File: src/rtl/mem_unit.sv
// Word-addressed data/instruction memory with req/ack handshake and programmable wait states.
// Optional read/write access counters are compiled in when MEM_STATS_EN is defined.
module mem_unit #(
    parameter int DATA_W      = 16,
    parameter int ADDR_W      = 8,
    parameter int DEPTH       = 128,
    parameter int WAIT_CYCLES = 1
) (
    input  logic              Clk,
    input  logic              Reset_n,
    input  logic              req,
    input  logic              we,
    input  logic [ADDR_W-1:0] addr,
    input  logic [DATA_W-1:0] wdata,
    output logic [DATA_W-1:0] rdata,
    output logic              ack,
    output logic              busy,
    output logic              err
`ifdef MEM_STATS_EN
    ,
    output logic [15:0]       rd_count,
    output logic [15:0]       wr_count
`endif
);

    localparam int IDX_W = (DEPTH > 1) ? $clog2(DEPTH) : 1;
    localparam logic [ADDR_W:0] DEPTH_LIM = (ADDR_W + 1)'(DEPTH);
    localparam logic [3:0] WAIT_INIT = (WAIT_CYCLES > 0) ? 4'(WAIT_CYCLES - 1) : 4'd0;

    typedef enum logic [1:0] {
        S_IDLE,
        S_WAIT,
        S_ACCESS
    } state_t;

    state_t state;
    state_t next_state;

    logic [3:0]        wait_cnt;
    logic [ADDR_W-1:0] addr_q;
    logic              we_q;
    logic [DATA_W-1:0] wdata_q;
    logic [DATA_W-1:0] mem [DEPTH];

    logic             accept;
    logic             in_range;
    logic [IDX_W-1:0] idx;

    assign accept   = (state == S_IDLE) && req;
    assign in_range = ({1'b0, addr_q} < DEPTH_LIM);
    assign idx      = addr_q[IDX_W-1:0];

    always_ff @(posedge Clk or negedge Reset_n) begin
        if (!Reset_n) begin
            state <= S_IDLE;
        end else begin
            state <= next_state;
        end
    end

    always_comb begin
        next_state = state;
        case (state)
            S_IDLE: begin
                if (req) begin
                    next_state = (WAIT_CYCLES > 0) ? S_WAIT : S_ACCESS;
                end
            end
            S_WAIT: begin
                if (wait_cnt == 4'd0) begin
                    next_state = S_ACCESS;
                end
            end
            S_ACCESS: next_state = S_IDLE;
            default:  next_state = S_IDLE;
        endcase
    end

    // Operands are latched only on accept, so requests seen while busy cannot disturb them.
    always_ff @(posedge Clk or negedge Reset_n) begin
        if (!Reset_n) begin
            ack      <= 1'b0;
            busy     <= 1'b0;
            err      <= 1'b0;
            rdata    <= '0;
            wait_cnt <= 4'd0;
            addr_q   <= '0;
            we_q     <= 1'b0;
            wdata_q  <= '0;
        end else begin
            ack <= 1'b0;
            if (accept) begin
                addr_q   <= addr;
                we_q     <= we;
                wdata_q  <= wdata;
                busy     <= 1'b1;
                wait_cnt <= WAIT_INIT;
            end
            if (state == S_WAIT && wait_cnt != 4'd0) begin
                wait_cnt <= wait_cnt - 4'd1;
            end
            if (state == S_ACCESS) begin
                ack  <= 1'b1;
                busy <= 1'b0;
                err  <= !in_range;
                if (!in_range) begin
                    rdata <= '0;
                end else if (we_q) begin
                    rdata <= wdata_q;
                end else begin
                    rdata <= mem[idx];
                end
            end
        end
    end

    // The array has no reset; a reset forces IDLE so an aborted store never lands.
    always_ff @(posedge Clk) begin
        if (state == S_ACCESS && we_q && in_range) begin
            mem[idx] <= wdata_q;
        end
    end

`ifdef MEM_STATS_EN
    always_ff @(posedge Clk or negedge Reset_n) begin
        if (!Reset_n) begin
            rd_count <= 16'd0;
            wr_count <= 16'd0;
        end else if (state == S_ACCESS && in_range) begin
            if (we_q) begin
                if (wr_count != 16'hFFFF) begin
                    wr_count <= wr_count + 16'd1;
                end
            end else begin
                if (rd_count != 16'hFFFF) begin
                    rd_count <= rd_count + 16'd1;
                end
            end
        end
    end
`endif

endmodule

File: config.mk
export PLATFORM = ihp-sg13g2
export DESIGN_NAME = mem_unit
export DESIGN_NICKNAME = d
export VERILOG_FILES = /design/src/rtl/mem_unit.sv
export SDC_FILE = /design/constraint.sdc
export NUM_CORES = 2
export LEC_CHECK = 0
export BUFFER_PORTS_ARGS = -buffer_cell sg13g2_buf_2
export CAP_MARGIN = 20
export CORE_MARGIN = 20
export CORE_UTILIZATION = 62
export CTS_CLUSTER_DIAMETER = 100
export DETAILED_ROUTE_END_ITERATION = 12
export GPL_TIMING_DRIVEN = 0
export PLACE_DENSITY = 0.84
export SLEW_MARGIN = 0
export SYNTH_ARGS = -nofsm -noshare
export SYNTH_HDL_FRONTEND = slang
export SYNTH_SLANG_ARGS = --single-unit
File: constraint.sdc
create_clock -name Clk -period 1.83 [get_ports Clk]
set_input_delay 0.366 -clock Clk [delete_from_list [all_inputs] [get_ports Clk]]
set_output_delay 0.366 -clock Clk [all_outputs]
set_load 0.1 [all_outputs]
# Yosys cells after proc, flatten, opt, wreduce, memory -nomap -nowiden
# Memories as Yosys holds them, arrays and structs flattened.
# Index checks and enable logic that the tools add are counted.
# Widths: inputs -> output; s select.
[totals]
ramBits = 2048
wordCells = 39
reg_bits = 50
inputBits = 28
memories = 1
output_inout_bits = 19
[op_classes]
eq_ne = 4
order_cmp = 1
n_reduce_logical = 11
mux = 12
addsub = 1
[memory_table]
columns = ["memory", "words", "width", "rd", "rd_clocked_by_memory_dff", "wr", "line_no", "text"]
rows = [
  ["mem", 128, 16, 1, 0, 1, "43", "logic [DATA_W-1:0] mem [DEPTH];"],
]
[op_table]
columns = ["op", "n"]
rows = [
  ["$mux 16", 2],
  ["$lt 8x8->1 const B", 1],
  ["$mux 4", 2],
  ["$mux 1", 5],
  ["$logic_and 1x1->1", 4],
  ["$logic_not 4->1", 1],
  ["$mux 2", 2],
  ["$ne 2x2->1 const B", 2],
  ["$pmux 2 s2", 1],
  ["$reduce_bool 2->1", 2],
  ["$reduce_bool 4->1", 1],
  ["$sub 4x1->4 const B", 1],
  ["$eq 2x1->1 const B", 1],
  ["$eq 2x2->1 const B", 1],
  ["$logic_not 2->1", 1],
  ["$reduce_and 2->1", 1],
  ["$logic_not 1->1", 1],
]

# Longest topological paths before layout
[logic_depth]
depth_word = 5
depth_mapped = 13
mapped_depth_nobuf = 7

# Worst setup path before layout
# OpenSTA, ideal clock, no wires.
[synth_path]
path_type = "reg2reg"
startpoint = "register addr_q[2]"
endpoint = "register rdata[4]"
setup_ns = 0.130
setup_slack_ns = 0.413
path_stages_with_launch = 12
synth_period_minus_slack_ns = 1.417
n_path_buf = 4
required_ns = 1.700
arrival_time_ns = 1.287
path_cell_list = "dfrbpq_1 buf_16 buf_16 buf_16 buf_16 mux2_1 a221oi_1 a21oi_1 o21ai_1 nand4_1 nor4_2 a22oi_1"
[synth_via]
elab_chain_len = 3
elab_cells_between_ends = 4
cone_classes = "order compare (1); mux (2); memory (1)"
[synth_lines]
columns = ["element", "line_no", "text"]
rows = [
  ["start: declaration", "40", "logic [ADDR_W-1:0] addr_q;"],
  ["start signal: assignment", "93", "addr_q <= addr;"],
  ["$mem_v2 128x16", "n/a", ""],
  ["$mux 16", "108", "end else if (we_q) begin"],
  ["$mux 16 (*)", "106", "if (!in_range) begin"],
  ["end signal: assignment", "109", "rdata <= wdata_q;"],
  ["end signal: assignment", "111", "rdata <= mem[idx];"],
  ["end: declaration", "15", "output logic [DATA_W-1:0] rdata,"],
]
# Mark *: on every way between the ends. The rest lies on a longest branch, timed or not.
# A chain may end at the register's enable or synchronous reset.

# Final worst setup path
[layout_path]
startpoint = "register addr_q[1]"
endpoint = "register rdata[10]"
# Same word-level chain as after synthesis.

==> run summary <==
outcome - complete, but fails checks
failing checks - fanout limit, setup timing
chip height - 585 µm
DIE AREA - 343000 µm²
Mapped Area - 184000 µm²
Synth Warn # - 1
final setup vio count - 1643
CP max-delay cell - o21ai_1
Worst Hold Class - primary input to register
syn avg cell area - 25.5 µm²
Worst setup EP type - register
Longest Clk Path Bufs - 4
max-cap violation count - 0
antenna violations before repair - 9
WP data required - 2.15 ns
wire per inst - 78.5 µm
Clk pin slew, worst setup/hold paths - 0.03 ns
Synth Register Bits - 2098
Filler Cell Count - 8362
worst path bufs/invs - 6
RSZ-0062 raised after global routing - true
Worst Path Arrival - 3.19 ns
post-synthesis sequential area ratio - 55.7%
Cell Area, Placed - 205000 µm²
Power, Total - 146000 µW
Remaining DRCs - 0
root buffer cell - buf_16
Setup WS post-layout - -1.04 ns
RePlAce Congestion - 0.692
top_reg_cell synth - dfrbpq_1
crit-path max FO - 10
clk_skew - 0.0206 ns
most frequent CP cell - buf_4
most instantiated library cell after synthesis - mux2_1
max-fanout violation count - 6
critical path's top delay family - buffers and inverters
final instance area - 239000 µm²
cells after synthesis - 7224
Tcrit/Tclk final - 157%
reg2reg start - addr_q[1]$_DFFE_PN0P_
largest net degree at the start of global routing - 17
GR Util All Layers - 29.0%
grt ovf - 0
synth unique cells - 37
Via density - 8.61
First-pass DRT Iterations - 12
relative slew slack - 67.7%
setup TNS - -233.44 ns
synth top area cells - dfrbpq_1 (56%), mux2_1 (24%), buf_8 (3.9%)
hold path cells - 2
most frequent cells after synthesis - mux2_1 (2484), dfrbpq_1 (2098), a22oi_1 (353)
Site Rows - 143
CTS tree - done
post-placement setup slack - -3.68 ns
initial core utilization - 62.6%
CORE AREA - 294000 µm²
area fraction of the dominant cell type after synthesis - 55.7%
crit path launch type - register
first-pass GRT wire length - 1000000 µm
max incr delay on CP - 0.33 ns
worst hold margin - 0.144 ns
largest area contributor in the netlist - dfrbpq_1
hpwl dp - 597000 µm
H-tree Lvls - 6
share of layout cells above drive strength 1 - 17.3%
Leak Pwr - 6.11 µW
Final Hold Vio Count - 0
Max Freq - 349 MHz
Max Transition Viols Final - 0
VDD IR max - 14.2 mV
reg2reg setup slack - -1.04 ns
FF-to-FF End - rdata[10]$_DFFE_PN0P_
n_taps - 0
Vias - 92828
clock tree sinks - 2098
final net count - 10775
# port buffers - 46
TritonCTS Buffers - 344
WHS Endpoint - wdata_q[4]$_DFFE_PN0P_
Area Overhead vs Synth - 29.5%
post-route ant nets - 0
worst-path cell chain - buf_2, nor2b_1, buf_4, buf_8, buf_2, buf_4, buf_4, a22oi_1, o21ai_1, a221oi_1, and4_1, a22oi_1
Worst-Skew Late Latency - 0.47 ns
Pwr Density - 613 nW/µm²
CP Class - register to register
Reg2Reg Depth - 12
DRT iter0 DRCs - 16590
via count of the first global-routing pass - 79008
DRT Wirelength - 847000 µm
Die Wd - 585 µm
Worst Min Path Start - wdata[4]
clock period minus worst slack - 2.87 ns
I/O pin total - 47
Slew @ Worst Pin - 0.809 ns
[through the flow]
step	std cells	utilization, %
2_1_floorplan	9271	-
3_3_place_gp	9317	67.8
3_5_place_dp	9988	69.6
4_1_cts	10607	79.4
5_1_grt	10770	81.1
6_report	10783	81.1
[cells by family after synthesis]
group	synth area share (%)
flops	55.7
compound gates	5.85
mux	27.5
buf+inv	8.02
simple gates	2.89
other cells	0.00394
[worst reg2reg max path, stage delays in order, from the launching register on]
cell	delay, ns
dfrbpq_2	0.24
buf_2	0.13
nor2b_1	0.14
buf_4	0.14
buf_8	0.09
buf_2	0.30
buf_4	0.26
buf_4	0.28
a22oi_1	0.17
o21ai_1	0.33
a221oi_1	0.31
and4_1	0.19
a22oi_1	0.14
[registers in the layout, indices dropped and copies added, names as in the netlist]
register and flops:
wdata_q 16, ack 1, busy 1, we_q 1
err 1, wait_cnt 4, rdata 16, addr_q 8
state 2, mem 2048
[how the worst max path moves through the flow]
| stage | start | end | slack [ns] | cells after the start |
|---|---|---|---|---|
| 3_3_place_gp | addr_q[1]$_DFFE_PN0P_ | rdata[6]$_DFFE_PN0P_ | -1.04 | 11 |
| 6_report | addr_q[1]$_DFFE_PN0P_ | rdata[10]$_DFFE_PN0P_ | -1.04 | 12 |
| 2_1_floorplan | addr_q[2]$_DFFE_PN0P_ | rdata[4]$_DFFE_PN0P_ | 0.41 | 11 |
| 4_1_cts | addr_q[1]$_DFFE_PN0P_ | rdata[6]$_DFFE_PN0P_ | -0.88 | 14 |
| 3_5_place_dp | addr_q[1]$_DFFE_PN0P_ | rdata[6]$_DFFE_PN0P_ | -3.68 | 16 |
| 5_1_grt | addr_q[1]$_DFFE_PN0P_ | rdata[10]$_DFFE_PN0P_ | -0.93 | 16 |
[cell usage in the layout (no fill, tap or decap), types with 41 or more instances in the layout]
cell      netlist  routed
a221oi_1      204     204
buf_2          48     231
o21ai_1       232     232
nor2_2         24      51
buf_16         45     671
buf_4         210     250
dfrbpq_1     2098    2093
and2_1         43      41
nor2_1        154     127
a21oi_1       168     147
buf_8         307     512
mux2_1       2484    2476
tiehi           1    2048
nand2_1       185     134
buf_1         257     679
nand2_2        23      74
mux4_1        148     148
a22oi_1       353     353
[layout make-up]
| cell class | instances | area [µm²] | share of cell area, % |
|---|---|---|---|
| diodes | 15 | 81.6 | 0.0342 |
| plain buffers | 851 | 17300 | 7.24 |
| clock buffers | 365 | 16600 | 6.93 |
| clock inverters | 2 | 18.1 | 0.00760 |
| inverters | 28 | 171 | 0.0714 |
| multi-input cells | 4230 | 67400 | 28.2 |
| flip-flops and latches | 2098 | 103000 | 43.0 |
| tie cells | 2048 | 14900 | 6.22 |
| repair buffers | 1146 | 19600 | 8.22 |
[report_power, final]
part / total (µW) / switching [µW] / internal [µW]
Sequential: 64700 / 735 / 63900
Clock: 44900 / 15800 / 29100
Combinational: 36900 / 24500 / 12400
[routing by layer]
metal | track usage, % | routed length, µm | vias up
Metal1 | - | - | 33363
Metal5 | 5.37 | 63000 | -
Metal2 | 52.6 | 269000 | 43075
Metal4 | 16.8 | 199000 | 3813
Metal3 | 43.2 | 316000 | 12577
[timing repair]
action,in CTS,in global routing
gates cloned,0,0
endpoints found under the setup margin,1978,1300
setup buffers,237,178
pin swaps,144,115
hold buffers,19,0
gates resized for setup,1390,332
endpoints found under the hold margin,19,0
(Power assumes the default switching activity.)
